**src/rtl/core_ctrl_pkg.sv**
```systemverilog
// Shared definitions for the core pipeline control blocks.
//   hz_state_e     : hazard sequencer states (RUN / MD_WAIT / MEM_WAIT)
//   REG_ZERO       : architectural x0; writes to it never create a hazard
//   MD_TIMEOUT_DEF : default cycle limit for a mul/div wait
package core_ctrl_pkg;

  typedef enum logic [1:0] {
    ST_RUN      = 2'd0,
    ST_MD_WAIT  = 2'd1,
    ST_MEM_WAIT = 2'd2
  } hz_state_e;

  localparam logic [4:0] REG_ZERO       = 5'd0;
  localparam int         MD_TIMEOUT_DEF = 64;

endpackage

```
**src/rtl/hazard_controller_if.sv**
```systemverilog
// Bundle between the pipeline and the hazard controller.
//   pipeline -> controller : ID operand info, EX destination/load/mul-div/branch
//                            status, data-memory busy
//   controller -> pipeline : stall/bubble/flush controls, md_error, state_o
//   HAZARD_PERF_CNT_EN     : adds perf_stall_cycles / perf_flush_count
// modport master : pipeline side (drives status, receives controls)
// modport slave  : controller side
interface hazard_controller_if;
  logic [4:0]  id_rs1;
  logic [4:0]  id_rs2;
  logic        id_uses_rs1;
  logic        id_uses_rs2;
  logic [4:0]  ex_rd;
  logic        ex_mem_read;
  logic        ex_md_start;
  logic        md_done;
  logic        ex_branch_taken;
  logic        dmem_busy;

  logic        pc_stall;
  logic        if_id_stall;
  logic        if_id_flush;
  logic        id_ex_stall;
  logic        id_ex_bubble;
  logic        ex_mem_stall;
  logic        ex_mem_bubble;
  logic        mem_wb_stall;
  logic        md_error;
  logic [1:0]  state_o;
`ifdef HAZARD_PERF_CNT_EN
  logic [31:0] perf_stall_cycles;
  logic [31:0] perf_flush_count;
`endif

  modport master (
    output id_rs1, id_rs2, id_uses_rs1, id_uses_rs2, ex_rd, ex_mem_read,
           ex_md_start, md_done, ex_branch_taken, dmem_busy,
    input  pc_stall, if_id_stall, if_id_flush, id_ex_stall, id_ex_bubble,
           ex_mem_stall, ex_mem_bubble, mem_wb_stall, md_error, state_o
`ifdef HAZARD_PERF_CNT_EN
         , perf_stall_cycles, perf_flush_count
`endif
  );

  modport slave (
    input  id_rs1, id_rs2, id_uses_rs1, id_uses_rs2, ex_rd, ex_mem_read,
           ex_md_start, md_done, ex_branch_taken, dmem_busy,
    output pc_stall, if_id_stall, if_id_flush, id_ex_stall, id_ex_bubble,
           ex_mem_stall, ex_mem_bubble, mem_wb_stall, md_error, state_o
`ifdef HAZARD_PERF_CNT_EN
         , perf_stall_cycles, perf_flush_count
`endif
  );

endinterface

```
**src/rtl/load_use_detect.sv**
```systemverilog
// Combinational load-use match: the instruction in EX is a load whose
// destination (other than x0) is a source operand read by the instruction in ID.
//   in  : id_rs1, id_rs2, id_uses_rs1, id_uses_rs2, ex_rd, ex_mem_read
//   out : hazard
module load_use_detect
  import core_ctrl_pkg::*;
(
  input  logic [4:0] id_rs1,
  input  logic [4:0] id_rs2,
  input  logic       id_uses_rs1,
  input  logic       id_uses_rs2,
  input  logic [4:0] ex_rd,
  input  logic       ex_mem_read,
  output logic       hazard
);

  logic rs1_hit;
  logic rs2_hit;

  always_comb begin
    rs1_hit = id_uses_rs1 && (id_rs1 == ex_rd);
    rs2_hit = id_uses_rs2 && (id_rs2 == ex_rd);
    hazard  = ex_mem_read && (ex_rd != REG_ZERO) && (rs1_hit || rs2_hit);
  end

endmodule

```
**src/rtl/hazard_controller.sv**
```systemverilog
// Pipeline sequencing controller for the 5-stage RV32 core. Resolves the
// hazards forwarding cannot: load-use, mul/div occupancy of EX, data-memory
// wait states and taken-branch flushes.
//   clk, rst : core clock, synchronous active-high reset
//   hz       : hazard_controller_if.slave (status in, pipeline controls out)
// Parameters: MD_TIMEOUT (max MD_WAIT cycles), CNT_W (wait counter width).
// Optional: HAZARD_PERF_CNT_EN adds stall-cycle and flush counters.
//
// state    | meaning
// ---------+-----------------------------------------------------------
// RUN      | normal flow; arbitrates dmem > mul/div > branch > load-use
// MD_WAIT  | mul/div occupies EX; front held, NOPs into EX/MEM
// MEM_WAIT | data memory busy; whole pipe frozen
module hazard_controller
  import core_ctrl_pkg::*;
#(
  parameter int MD_TIMEOUT = MD_TIMEOUT_DEF,
  parameter int CNT_W      = 7
) (
  input  logic          clk,
  input  logic          rst,
  hazard_controller_if.slave hz
);

  localparam logic [CNT_W-1:0] TMO = CNT_W'(MD_TIMEOUT);

  hz_state_e        state_q, state_d;
  logic [CNT_W-1:0] cnt_q, cnt_d;
  logic             md_error_q, md_error_d;

  logic load_use;
  logic pc_stall, if_id_stall, if_id_flush, id_ex_stall, id_ex_bubble;
  logic ex_mem_stall, ex_mem_bubble, mem_wb_stall;

  load_use_detect u_load_use_detect (
    .id_rs1      (hz.id_rs1),
    .id_rs2      (hz.id_rs2),
    .id_uses_rs1 (hz.id_uses_rs1),
    .id_uses_rs2 (hz.id_uses_rs2),
    .ex_rd       (hz.ex_rd),
    .ex_mem_read (hz.ex_mem_read),
    .hazard      (load_use)
  );

  always_comb begin
    state_d       = state_q;
    cnt_d         = cnt_q;
    md_error_d    = 1'b0;
    pc_stall      = 1'b0;
    if_id_stall   = 1'b0;
    if_id_flush   = 1'b0;
    id_ex_stall   = 1'b0;
    id_ex_bubble  = 1'b0;
    ex_mem_stall  = 1'b0;
    ex_mem_bubble = 1'b0;
    mem_wb_stall  = 1'b0;

    unique case (state_q)
      ST_RUN: begin
        if (hz.dmem_busy) begin
          // A mul/div start in the same cycle stays parked in EX and
          // reasserts once memory releases.
          {pc_stall, if_id_stall, id_ex_stall, ex_mem_stall, mem_wb_stall} = '1;
          state_d = ST_MEM_WAIT;
        end else if (hz.ex_md_start) begin
          if (!hz.md_done) begin
            {pc_stall, if_id_stall, id_ex_stall, ex_mem_bubble} = '1;
            cnt_d   = CNT_W'(1);
            state_d = ST_MD_WAIT;
          end
        end else if (hz.ex_branch_taken) begin
          if_id_flush  = 1'b1;
          id_ex_bubble = 1'b1;
        end else if (load_use) begin
          // One bubble clears the match, so no state is needed.
          pc_stall     = 1'b1;
          if_id_stall  = 1'b1;
          id_ex_bubble = 1'b1;
        end
      end

      ST_MD_WAIT: begin
        if (hz.dmem_busy) begin
          // EX/MEM still holds a live memory op: hold it rather than bubble.
          {pc_stall, if_id_stall, id_ex_stall, ex_mem_stall, mem_wb_stall} = '1;
          if (cnt_q != TMO) cnt_d = cnt_q + CNT_W'(1);
        end else if (hz.md_done) begin
          state_d = ST_RUN;
        end else if (cnt_q == TMO) begin
          md_error_d = 1'b1;
          state_d    = ST_RUN;
        end else begin
          {pc_stall, if_id_stall, id_ex_stall, ex_mem_bubble} = '1;
          cnt_d = cnt_q + CNT_W'(1);
        end
      end

      ST_MEM_WAIT: begin
        if (hz.dmem_busy) begin
          {pc_stall, if_id_stall, id_ex_stall, ex_mem_stall, mem_wb_stall} = '1;
        end else begin
          state_d = ST_RUN;
        end
      end

      default: state_d = ST_RUN;
    endcase
  end

  always_ff @(posedge clk) begin
    if (rst) begin
      state_q    <= ST_RUN;
      cnt_q      <= '0;
      md_error_q <= 1'b0;
    end else begin
      state_q    <= state_d;
      cnt_q      <= cnt_d;
      md_error_q <= md_error_d;
    end
  end

  assign hz.pc_stall      = pc_stall      & ~rst;
  assign hz.if_id_stall   = if_id_stall   & ~rst;
  assign hz.if_id_flush   = if_id_flush   & ~rst;
  assign hz.id_ex_stall   = id_ex_stall   & ~rst;
  assign hz.id_ex_bubble  = id_ex_bubble  & ~rst;
  assign hz.ex_mem_stall  = ex_mem_stall  & ~rst;
  assign hz.ex_mem_bubble = ex_mem_bubble & ~rst;
  assign hz.mem_wb_stall  = mem_wb_stall  & ~rst;
  assign hz.md_error      = md_error_q;
  assign hz.state_o       = state_q;

`ifdef HAZARD_PERF_CNT_EN
  logic [31:0] perf_stall_q, perf_stall_d;
  logic [31:0] perf_flush_q, perf_flush_d;

  always_comb begin
    perf_stall_d = perf_stall_q;
    perf_flush_d = perf_flush_q;
    if (hz.pc_stall)    perf_stall_d = perf_stall_q + 32'd1;
    if (hz.if_id_flush) perf_flush_d = perf_flush_q + 32'd1;
  end

  always_ff @(posedge clk) begin
    if (rst) begin
      perf_stall_q <= '0;
      perf_flush_q <= '0;
    end else begin
      perf_stall_q <= perf_stall_d;
      perf_flush_q <= perf_flush_d;
    end
  end

  assign hz.perf_stall_cycles = perf_stall_q;
  assign hz.perf_flush_count  = perf_flush_q;
`endif

endmodule

```
**src/flat_wrapper.sv**
```systemverilog
// flat-port wrapper written by rule: the top's interface ports become plain ports
module hazard_controller_flat import core_ctrl_pkg::*;
#(
  parameter int MD_TIMEOUT = MD_TIMEOUT_DEF,
  parameter int CNT_W      = 7
)
  (clk, rst, hz_id_rs1, hz_id_rs2, hz_id_uses_rs1, hz_id_uses_rs2, hz_ex_rd, hz_ex_mem_read, hz_ex_md_start, hz_md_done, hz_ex_branch_taken, hz_dmem_busy, hz_pc_stall, hz_if_id_stall, hz_if_id_flush, hz_id_ex_stall, hz_id_ex_bubble, hz_ex_mem_stall, hz_ex_mem_bubble, hz_mem_wb_stall, hz_md_error, hz_state_o);
  hazard_controller_if hz_i ();
  input  logic clk;
  input  logic rst;
  input wire logic [$bits(hz_i.id_rs1)-1:0] hz_id_rs1;
  input wire logic [$bits(hz_i.id_rs2)-1:0] hz_id_rs2;
  input wire logic [$bits(hz_i.id_uses_rs1)-1:0] hz_id_uses_rs1;
  input wire logic [$bits(hz_i.id_uses_rs2)-1:0] hz_id_uses_rs2;
  input wire logic [$bits(hz_i.ex_rd)-1:0] hz_ex_rd;
  input wire logic [$bits(hz_i.ex_mem_read)-1:0] hz_ex_mem_read;
  input wire logic [$bits(hz_i.ex_md_start)-1:0] hz_ex_md_start;
  input wire logic [$bits(hz_i.md_done)-1:0] hz_md_done;
  input wire logic [$bits(hz_i.ex_branch_taken)-1:0] hz_ex_branch_taken;
  input wire logic [$bits(hz_i.dmem_busy)-1:0] hz_dmem_busy;
  output wire logic [$bits(hz_i.pc_stall)-1:0] hz_pc_stall;
  output wire logic [$bits(hz_i.if_id_stall)-1:0] hz_if_id_stall;
  output wire logic [$bits(hz_i.if_id_flush)-1:0] hz_if_id_flush;
  output wire logic [$bits(hz_i.id_ex_stall)-1:0] hz_id_ex_stall;
  output wire logic [$bits(hz_i.id_ex_bubble)-1:0] hz_id_ex_bubble;
  output wire logic [$bits(hz_i.ex_mem_stall)-1:0] hz_ex_mem_stall;
  output wire logic [$bits(hz_i.ex_mem_bubble)-1:0] hz_ex_mem_bubble;
  output wire logic [$bits(hz_i.mem_wb_stall)-1:0] hz_mem_wb_stall;
  output wire logic [$bits(hz_i.md_error)-1:0] hz_md_error;
  output wire logic [$bits(hz_i.state_o)-1:0] hz_state_o;
  assign hz_i.id_rs1 = hz_id_rs1;
  assign hz_i.id_rs2 = hz_id_rs2;
  assign hz_i.id_uses_rs1 = hz_id_uses_rs1;
  assign hz_i.id_uses_rs2 = hz_id_uses_rs2;
  assign hz_i.ex_rd = hz_ex_rd;
  assign hz_i.ex_mem_read = hz_ex_mem_read;
  assign hz_i.ex_md_start = hz_ex_md_start;
  assign hz_i.md_done = hz_md_done;
  assign hz_i.ex_branch_taken = hz_ex_branch_taken;
  assign hz_i.dmem_busy = hz_dmem_busy;
  assign hz_pc_stall = hz_i.pc_stall;
  assign hz_if_id_stall = hz_i.if_id_stall;
  assign hz_if_id_flush = hz_i.if_id_flush;
  assign hz_id_ex_stall = hz_i.id_ex_stall;
  assign hz_id_ex_bubble = hz_i.id_ex_bubble;
  assign hz_ex_mem_stall = hz_i.ex_mem_stall;
  assign hz_ex_mem_bubble = hz_i.ex_mem_bubble;
  assign hz_mem_wb_stall = hz_i.mem_wb_stall;
  assign hz_md_error = hz_i.md_error;
  assign hz_state_o = hz_i.state_o;
  hazard_controller #(.MD_TIMEOUT(MD_TIMEOUT), .CNT_W(CNT_W)) u_core (.clk(clk), .rst(rst), .hz(hz_i));
endmodule
```
**config.mk**
```make
export PLATFORM = asap7
export DESIGN_NAME = hazard_controller_flat
export DESIGN_NICKNAME = d
export VERILOG_FILES = /design/src/rtl/core_ctrl_pkg.sv /design/src/rtl/hazard_controller_if.sv /design/src/rtl/load_use_detect.sv /design/src/rtl/hazard_controller.sv /design/src/flat_wrapper.sv
export SDC_FILE = /design/constraint.sdc
export NUM_CORES = 1
export LEC_CHECK = 0
export BUFFER_PORTS_ARGS = -buffer_cell BUFx4_ASAP7_75t_R
export CORE_MARGIN = 1.2
export CORE_UTILIZATION = 35
export CORNER = TC
export CTS_CLUSTER_SIZE = 20
export DETAILED_ROUTE_END_ITERATION = 10
export SLEW_MARGIN = 20
export SYNTH_ARGS = -nofsm -noshare
export SYNTH_HDL_FRONTEND = slang
export SYNTH_SLANG_ARGS = --single-unit
export TNS_END_PERCENT = 5
```
**constraint.sdc**
```tcl
# times in ps, capacitances in fF
create_clock -name clk -period 860 [get_ports clk]
set_clock_uncertainty 5 [all_clocks]
set_input_delay 172 -clock clk [delete_from_list [all_inputs] [get_ports clk]]
set_output_delay 172 -clock clk [all_outputs]
set_load 10 [all_outputs]
```
==> results.txt, run 1 <==
----------------------------------------------------
[Outcome]
  Outcome ... finished clean

[Clock network]
  Number of CTS-inserted buffers ... 3
  Clock latency at the later pin of the worst-skew pair ... 39 ps
  Post-CTS setup buffer count ... 0
  Cells resized by post-CTS repair ... 0
  CTS tree ... done
  Root Driver ... BUFx2
  Post-CTS clock slew at the launch and capture registers of the worst setup and hold paths ... 18 ps
  Max clock buf depth ... 2
  Number of hold buffers added after CTS ... 0
  CTS H-Tree Depth ... 1
  CTS Sinks ... 10

[Layout]
  Total area of multi-input combinational cells ... 7.407 um2
  Sequential standard cell area ... 2.916 um2
  Share of layout cells above drive strength 1 ... 0.5680
  Count of non-filler cells in the finished layout ... 165
  Final layout net count ... 151
  Number of filler instances in the final layout ... 179
  Diodes inserted ... 0
  Share of the core filled with cells in the final layout ... 0.5270
  Final non-filler cell area ... 15.67 um2
  Area growth, synth to finish ... 42.95%

[Route]
  Violation count after the first detailed-route iteration ... 8
  Via/cell ratio ... 5.727
  Detail-routed net length per standard cell ... 1.497 um
  Final Routed Wirelength ... 247 um
  DRC violation count after routing ... 0
  Routed vias ... 945
  Number of antenna-violating nets in the routed design ... 0
  1st-pass router iterations ... 2

[Power and ir drop]
  Power after layout ... 0.03620 mW
  Maximum vdd ir drop ... 0.001121 V
  Standby leakage power ... 14.33 nW
  Power density over the cells ... 2310 nW/um2

[Synth]
  Post-Synthesis Net Count ... 114
  Share of synthesized area occupied by flip-flops and latches ... 0.2660
  Cell Area, Synth ... 10.96 um2
  Gate Count Post-Synth ... 90
  YS warnings ... 1
  Register bit count reported by yosys ... 10
  Syn_area_per_cell ... 0.1218 um2
  Number of distinct library cells after synthesis ... 25

[STA]
  Crit path setup slack, layout ... 302.5 ps
  Final Max Slew Viols ... 0
  Final number of setup-violating endpoints ... 0
  Minimum clock period ... 557.5 ps
  Relative slew margins ... 0.8104
  Maximum clock frequency ... 1794 MHz
  RSZ-0062 raised after global routing ... false
  Final total negative setup slack ... 0 ps
  Pin slew with the least headroom to its limit ... 60.66 ps
  Final period util ... 0.6483
  Worst slack on hold paths ... 62.05 ps
  Final number of hold-violating endpoints ... 0

[Place]
  Routability congestion estimate ... 0.4692
  Detailed placer's ending HPWL ... 212.7 um
  I/O Buffers ... 34
  Instance count after placement with tap cells included ... 162
  Cell Area, Placed ... 15.45 um2
  Worst slack at placement ... 302.1 ps

[Critical path]
  Critical R2R Launch ... u_core.cnt_q[5]
  FF-to-FF End ... u_core.cnt_q[4]
  Nature of the critical path startpoint ... input pin
  Worst Path Max Fanout ... 3
  Slowest stage cell, crit path ... AND5x1
  Required time of the worst setup path ... 683 ps
  CP Capture Point ... hz_if_id_stall
  Slowest cell delay on critical path ... 41 ps
  Worst Reg2Reg Path Length in Cells ... 6
  Kind of critical path ... input pin to output pin
  Endpoint kind of the worst setup timing path ... output pin
  Crit path from ... hz_ex_rd[4]
  Setup slack of the worst register-to-register path ... 576 ps
  Cell mode on critical path ... BUFx4
  CP Data Arrival Time ... 381 ps
  Worst-path cell chain ... BUFx4 -> XNOR2x2 -> AND4x1 -> AO32x1 -> AND5x1 -> OR2x2 -> BUFx4

[Min path]
  Hold Path Class ... flip-flop to flip-flop

[Die]
  Die area ... 63.94 um2
  Effective utilization at floorplan ... 0.3686
  Core area ... 29.74 um2
  Top-level I/O count ... 35
  Vertical extent of the die ... 7.996 um
  Standard-cell row count ... 20
  Overall die width ... 7.996 um

[Global route]
  Global router's overall resource usage ... 0.04905
  Global-route wire length before repair ... 418 um
  Via count of the first global-routing pass ... 943
  Largest net degree at the start of global routing ... 9
  Overflow after GRT ... 0

[Run]
  Max capacitance violation total ... 0

----------------------------------------------------
-- sequential cells by signal, indices dropped and copies added (netlist names) --
register	flops
u_core.cnt_q	7
u_core.hz.md_error	1
u_core.hz.state_o	2
-- cells in the final DEF (no fill, tap or decap), drive strengths merged --
master	instances
OR2	3
XNOR2	10
OA21	5
AO33	1
BUF	37
AND5	2
NOR2	3
INV	11
OAI21	3
AND3	9
AO32	1
AOI21	2
AND4	3
OR5	1
NAND2	4
DFFHQN	10
OR4	4
OR3	3
AND2	6
OA211	3
AO21	4
-- cell families after synthesis --
kind of cell | after synthesis | share of synthesized area
buffers and inverters | 13 | 0.05851
AOI/OAI and AO/OA | 19 | 0.1875
xor gates and xnor gates | 10 | 0.1463
and+or+nand+nor | 38 | 0.3418
DFF | 10 | 0.2660
-- worst min-delay path by stage --
stage	startpoint	to	cells after the start
floorplan	u_core.hz.state_o[0]	u_core.hz.state_o[1]	1
global placement	u_core.cnt_q[5]	u_core.cnt_q[5]	1
detailed placement	u_core.hz.state_o[0]	u_core.hz.state_o[1]	1
CTS	u_core.hz.state_o[0]	u_core.hz.state_o[1]	1
global route	u_core.hz.state_o[0]	u_core.hz.state_o[1]	1
finish	u_core.hz.state_o[0]	u_core.hz.state_o[1]	1
-- area by class of cell --
cell class              count  share of cell area
multi-input cells          67              0.4726
repair buffers             34              0.2214
flip-flops and latches     10              0.1860
well taps                  40             0.07442
inverters                  11             0.03163
clock buffers               3             0.01395
-- report_power, final --
part / total (mW) / switching, mW / internal (mW) / leakage, nW
Clock: 0.00792 / 0.00433 / 0.00359 / 0.205
Combinational: 0.0137 / 0.00647 / 0.00726 / 11.9
Sequential: 0.0145 / 0.000461 / 0.0141 / 2.20
-- metal layers --
| metal | share of wire | track usage | wire length [um] |
|---|---|---|---|
| M2 | 0.42 | 0.1161 | 103 |
| M3 | 0.44 | 0.08397 | 108 |
| M4 | 0.089 | 0.01798 | 22 |
| M5 | 0.049 | 0.02349 | 12 |
| M6 | 0 | 0 | 0 |
| M7 | 0 | 0 | 0 |
-- worst max-delay path, delay by kind of cell --
| kind | cells | cell delay [ps] |
|---|---|---|
| buf+inv | 2 | 58 |
| xor+xnor | 1 | 29 |
| compound gates | 1 | 28 |
| simple gates | 3 | 91 |
-- Yosys cell counts (all sizes together) --
cell type  instances  area share
INV               11       0.045
DFFHQN            10        0.27
XNOR2             10        0.15
AND3               9       0.074
AND2               6       0.048
OA21               5       0.047
AO21               4       0.032
NAND2              4       0.032
OR4                4       0.040
AND4               3       0.028
NOR2               3       0.024
OA211              3       0.032
OAI21              3       0.032
OR2                3       0.024
OR3                3       0.024
AND5               2       0.037
AOI21              2       0.021
BUF                2       0.013
AO32               1       0.011
AO33               1       0.013
OR5                1       0.011
Note: power is estimated with default switching activity, not from simulation.
==> run 2: changes to the inputs <==
clock period = 500 ps   (was 860 ps; I/O delays follow)
==> run 2 against run 1 <==
Against the previous run: setup slack worse by 220 ps; critical path depth stayed put; clock power is 130% higher; hold slack better by 0.24 ps; routed wire length is 2.4% higher; critical endpoint unchanged; highest routed layer unchanged.
==> results.txt, run 2 (same netlist as run 1, synthesis figures left out) <==
----------------------------------------------------
[Outcome]
  Outcome ... finished clean

[Layout]
  Top register by number of flip-flops ... u_core.cnt_q
  Share of layout cells above drive strength 1 ... 0.5714 (+0.003429)
  Final non-filler cell area ... 15.79 um2 (+0.74%)
  Number of filler instances in the final layout ... 179 (unchanged)
  Count of non-filler cells in the finished layout ... 166 (+0.61%)
  Final layout net count ... 151 (unchanged)
  Share of the core filled with cells in the final layout ... 0.5309 (+0.003921)
  Commonest cells after routing, fill and taps aside ... BUFx4, INVx1, XNOR2x2, DFFHQNx1, AND3x1
  Diodes inserted ... 0 (unchanged)
  Area growth, synth to finish ... 44.02%
  Number of flip-flops under the largest register name ... 7 (unchanged)
  Most common cell after layout, fill and taps aside ... BUFx4

[Global route]
  Overflow after GRT ... 0 (unchanged)
  Global router's overall resource usage ... 0.04881 (-0.0002377)
  Largest net degree at the start of global routing ... 9 (unchanged)
  Global-route wire length before repair ... 426 um (+1.9%)
  Via count of the first global-routing pass ... 970 (+2.9%)

[Place]
  Routability congestion estimate ... 0.4694 (about the same)
  Instance count after placement with tap cells included ... 162 (unchanged)
  Cell Area, Placed ... 15.45 um2 (unchanged)
  I/O Buffers ... 34 (unchanged)
  Detailed placer's ending HPWL ... 215.7 um (+1.4%)

[STA]
  Final period util ... 0.8366
  Minimum clock period ... 418.3 ps
  Relative slew margins ... 0.8106 (about the same)
  Maximum clock frequency ... 2391 MHz
  Pin slew with the least headroom to its limit ... 60.61 ps (-0.04395 ps)
  Final number of hold-violating endpoints ... 0 (unchanged)
  Final Max Slew Viols ... 0 (unchanged)
  RSZ-0062 raised after global routing ... false
  Final number of setup-violating endpoints ... 0 (unchanged)
  Final total negative setup slack ... 0 ps (unchanged)

[Min path]
  Worst hold endpoint ... u_core.cnt_q[5]
  Hold Path Class ... flip-flop to flip-flop
  Source of the worst hold timing path ... u_core.cnt_q[5]
  WHS Path Cells ... 1 (unchanged)

[Route]
  DRC violation count after routing ... 0 (unchanged)
  Number of antenna-violating nets in the routed design ... 0 (unchanged)
  Via/cell ratio ... 5.614 (-2.0%)
  Detail-routed net length per standard cell ... 1.524 um (+1.8%)
  Final Routed Wirelength ... 253 um (+2.4%)
  1st-pass router iterations ... 1 (-1)
  Violation count after the first detailed-route iteration ... 0 (-8)
  Routed vias ... 932 (-1.4%)

[Clock network]
  CTS tree ... done
  Root Driver ... BUFx2
  CTS Sinks ... 10 (unchanged)
  Cells resized by post-CTS repair ... 0 (unchanged)
  Post-CTS setup buffer count ... 0 (unchanged)
  Clock latency at the later pin of the worst-skew pair ... 39 ps (about the same)
  Post-CTS clock slew at the launch and capture registers of the worst setup and hold paths ... 19 ps (about the same)
  Number of hold buffers added after CTS ... 0 (unchanged)
  Max clock buf depth ... 2 (unchanged)
  CTS H-Tree Depth ... 1 (unchanged)
  Number of CTS-inserted buffers ... 3 (unchanged)

[Die]
  Core area ... 29.74 um2 (unchanged)
  Vertical extent of the die ... 7.996 um (unchanged)
  Top-level I/O count ... 35 (unchanged)
  Effective utilization at floorplan ... 0.3686 (unchanged)
  Die area ... 63.94 um2 (unchanged)
  Overall die width ... 7.996 um (unchanged)
  Standard-cell row count ... 20 (unchanged)

[Power and ir drop]
  Power density over the cells ... 4217 nW/um2 (+83%)
  Standby leakage power ... 14.46 nW (+0.95%)
  Maximum vdd ir drop ... 0.001950 V (+74%)
  Power after layout ... 0.06659 mW (+84%)

[Critical path]
  Nature of the critical path startpoint ... flip-flop
  Worst Reg2Reg Path Length in Cells ... 6 (unchanged)
  FF-to-FF End ... u_core.cnt_q[4]
  Setup slack of the worst register-to-register path ... 217 ps (-359 ps)
  CP Data Arrival Time ... 313 ps (-67 ps)
  Critical R2R Launch ... u_core.cnt_q[5]
  Required time of the worst setup path ... 395 ps (-288 ps)
  Endpoint kind of the worst setup timing path ... output pin
  Kind of critical path ... flip-flop to output pin
  Worst Path Max Fanout ... 5 (+2)

[Run]
  Max capacitance violation total ... 0 (unchanged)

----------------------------------------------------
-- run 2: critical path, cell delays in order (launching register included) --
cell	delay (ps)
DFFHQNx1	73
AND3x1	32
AND5x2	46
OR2x2	22
AO21x1	24
AOI21x1	15
OR2x2	26
BUFx4	36
-- run 2: worst max path at each step --
| stage | startpoint | end | depth (start not counted) |
|---|---|---|---|
| final | u_core.cnt_q[5] | hz_if_id_stall | 7 |
| after detailed placement | hz_ex_rd[2] | hz_if_id_stall | 7 |
| after global placement | hz_ex_rd[4] | hz_if_id_stall | 7 |
| after CTS | u_core.cnt_q[5] | hz_if_id_stall | 7 |
| after floorplan | u_core.hz.state_o[1] | hz_pc_stall | 6 |
| after global routing | u_core.cnt_q[5] | hz_if_id_stall | 7 |
-- run 2: final cells by class --
class | instances | area, um2 | area share
multi-input cells | 67 | 7.407 | 0.4691
repair buffers | 34 | 3.470 | 0.2198
flip-flops and latches | 10 | 2.916 | 0.1847
well taps | 40 | 1.166 | 0.07387
inverters | 11 | 0.4957 | 0.03139
clock buffers | 4 | 0.3353 | 0.02124
-- run 2: layer usage --
| metal | GRT usage | wire length (um) |
|---|---|---|
| M2 | 0.1147 | 111 |
| M7 | 0 | 0 |
| M4 | 0.01550 | 18 |
| M6 | 0 | 0 |
| M3 | 0.08634 | 108 |
| M5 | 0.02286 | 14 |
-- run 2: stage by stage --
| step | worst slack (ps) | hold WS, ps |
|---|---|---|
| global route | 71.67 | 65.96 |
| global placement | 86.86 | 63.45 |
| floorplan | 60.31 | 59.85 |
| CTS | 81.04 | 62.67 |
| detailed placement | 86.11 | 62.95 |
| finish | 81.69 | 62.29 |
-- run 2: power by group --
part | switching [mW] | total (mW) | internal, mW
combinational | 0.0112 | 0.0237 | 0.0125
clock | 0.00816 | 0.0179 | 0.00978
sequential | 0.000789 | 0.0249 | 0.0241
total | 0.0202 | 0.0666 | 0.0464
==> run 3: changes to the inputs <==
clock period = 430 ps   (was 500 ps; I/O delays follow)
==> run 3 against run 2 <==
Against the previous run: flip-flop and latch count unchanged; via count grew 2.5%; first-iteration DRC count did not move; power grew 16%; global-route usage is 0.16 points lower; largest cell class unchanged; final area stayed put; non-clock buffer count stayed put; clock-buffer cell count did not move; sequential share of layout area unchanged; clock power up 18%; core utilization unchanged; critical endpoint unchanged.
==> results.txt, run 3 (same netlist as run 1, synthesis figures left out) <==
----------------------------------------------------
[Clock network]
  CTS tree ... done
  Post-CTS setup buffer count ... 0 (unchanged)
  Clock latency at the later pin of the worst-skew pair ... 40 ps (about the same)
  Post-CTS clock slew at the launch and capture registers of the worst setup and hold paths ... 21 ps (about the same)
  Number of hold buffers added after CTS ... 0 (unchanged)
  Cells resized by post-CTS repair ... 0 (unchanged)
  Max clock buf depth ... 2 (unchanged)
  Number of CTS-inserted buffers ... 3 (unchanged)
  CTS Sinks ... 10 (unchanged)
  Root Driver ... BUFx2
  CTS H-Tree Depth ... 1 (unchanged)

[Die]
  Die area ... 63.94 um2 (unchanged)
  Standard-cell row count ... 20 (unchanged)
  Top-level I/O count ... 35 (unchanged)
  Overall die width ... 7.996 um (unchanged)
  Effective utilization at floorplan ... 0.3686 (unchanged)
  Vertical extent of the die ... 7.996 um (unchanged)
  Core area ... 29.74 um2 (unchanged)

[Layout]
  Share of layout cells above drive strength 1 ... 0.5714 (unchanged)
  Count of non-filler cells in the finished layout ... 166 (unchanged)
  Share of the core filled with cells in the final layout ... 0.5309 (unchanged)
  Area growth, synth to finish ... 44.02% (unchanged)
  Final non-filler cell area ... 15.79 um2 (unchanged)
  Top register by number of flip-flops ... u_core.cnt_q
  Number of flip-flops under the largest register name ... 7 (unchanged)
  Most common cell after layout, fill and taps aside ... BUFx4
  Commonest cells after routing, fill and taps aside ... BUFx4, INVx1, XNOR2x2, DFFHQNx1, AND3x1
  Final layout net count ... 151 (unchanged)
  Diodes inserted ... 0 (unchanged)

[Route]
  Routed length on M2 ... 110 um (-0.90%)
  Via/cell ratio ... 5.753 (+2.5%)
  1st-pass router iterations ... 1 (unchanged)
  Routed vias ... 955 (+2.5%)
  Highest metal layer used by the detailed router ... M5
  M3 routed wirelength ... 109 um (+0.93%)
  Violation count after the first detailed-route iteration ... 0 (unchanged)
  Detail-routed net length per standard cell ... 1.500 um (-1.6%)
  Final Routed Wirelength ... 249 um (-1.6%)
  DRC violation count after routing ... 0 (unchanged)
  Number of antenna-violating nets in the routed design ... 0 (unchanged)
  M4 Wirelength ... 16 um (-11%)

[STA]
  Crit path setup slack, layout ... 25.09 ps (-56.60 ps)
  RSZ-0062 raised after global routing ... false
  Relative slew margins ... 0.8127 (+0.002102)
  Final number of hold-violating endpoints ... 0 (unchanged)
  Final Max Slew Viols ... 0 (unchanged)
  Final number of setup-violating endpoints ... 0 (unchanged)
  Final total negative setup slack ... 0 ps (unchanged)
  Maximum clock frequency ... 2470 MHz
  Pin slew with the least headroom to its limit ... 59.94 ps (-0.6727 ps)
  Minimum clock period ... 404.9 ps
  Final period util ... 0.9417

[Critical path]
  Slowest stage cell, crit path ... DFFHQNx1
  Cell mode on critical path ... OR2x2
  Critical path's top delay family ... simple AND/OR/NAND/NOR gates
  Kind of critical path ... flip-flop to output pin
  Endpoint kind of the worst setup timing path ... output pin
  Worst-path cell chain ... AND3x1 -> AND5x2 -> OR2x2 -> AO21x1 -> AOI21x1 -> OR2x2 -> BUFx4
  Buffers plus inverters on the worst setup path ... 1 (unchanged)
  Required time of the worst setup path ... 339 ps (-56 ps)
  Nature of the critical path startpoint ... flip-flop
  Worst Path Max Fanout ... 5 (unchanged)
  Slowest cell delay on critical path ... 74 ps (about the same)
  CP Data Arrival Time ... 314 ps (about the same)

[Place]
  Detailed placer's ending HPWL ... 210.2 um (-2.5%)
  Instance count after placement with tap cells included ... 162 (unchanged)
  Routability congestion estimate ... 0.4776 (+1.7%)
  Worst slack at placement ... 43.97 ps (-42.15 ps)
  Cell Area, Placed ... 15.45 um2 (unchanged)
  I/O Buffers ... 34 (unchanged)

[Global route]
  Via count of the first global-routing pass ... 935 (-3.6%)
  Largest net degree at the start of global routing ... 9 (unchanged)
  Global-route wire length before repair ... 404 um (-5.2%)
  Overflow after GRT ... 0 (unchanged)
  Global router's overall resource usage ... 0.04721 (-0.001603)

[Min path]
  Hold Path Class ... input pin to flip-flop

[Power and ir drop]
  Maximum vdd ir drop ... 0.002169 V (+11%)
  Power density over the cells ... 4905 nW/um2 (+16%)
  Standby leakage power ... 14.46 nW (unchanged)

[Run]
  Max capacitance violation total ... 0 (unchanged)

[Outcome]
  Outcome ... finished clean

----------------------------------------------------
[run 3: cell counts in the layout (fill, tap and decap cells not counted)]
No cell type changed its count.
[run 3: layer usage]
| layer | vias up | GRT usage |
|---|---|---|
| M1 | 390 | - |
| M2 | 494 | 0.1128 |
| M3 | 52 | 0.08302 |
| M4 | 19 | 0.01426 |
| M5 | 0 | 0.02159 |
| M6 | 0 | 0 |
| M7 | - | 0 |
[run 3: report_power, final]
part | switching (mW) | internal, mW | leakage (nW)
clock network | 0.00970 | 0.0114 | 0.341
logic | 0.0129 | 0.0145 | 11.9
registers | 0.000904 | 0.0281 | 2.20
total | 0.0235 | 0.0539 | 14.5
[run 3: metrics by stage]
step / power, mW / hold slack [ps]
finish: 0.07746 / 59.73
global route: 0.08020 / 57.51
CTS: 0.07815 / 58.77
detailed placement: 0.05758 / 63.37
global placement: 0.05748 / 63.45
floorplan: 0.04736 / 59.85
[run 3: final timing paths]
kind | startpoint | endpoint | slack [ps] | depth (start not counted)
max | u_core.cnt_q[5] | hz_if_id_stall | 25 | 7
min | rst | u_core.hz.state_o[0] | 60 | 2
max reg2reg | u_core.cnt_q[5] | u_core.cnt_q[4] | 146 | 6
min reg2reg | u_core.cnt_q[5] | u_core.cnt_q[5] | 63 | 1
[run 3: final cells by class]
type	instances	area (um2)
timing repair buffer	34	3.470
tap	40	1.166
fill	164	13.95
clock buffer	4	0.3353
sequential	10	2.916
inverter	11	0.4957
multi-input combinational	67	7.407
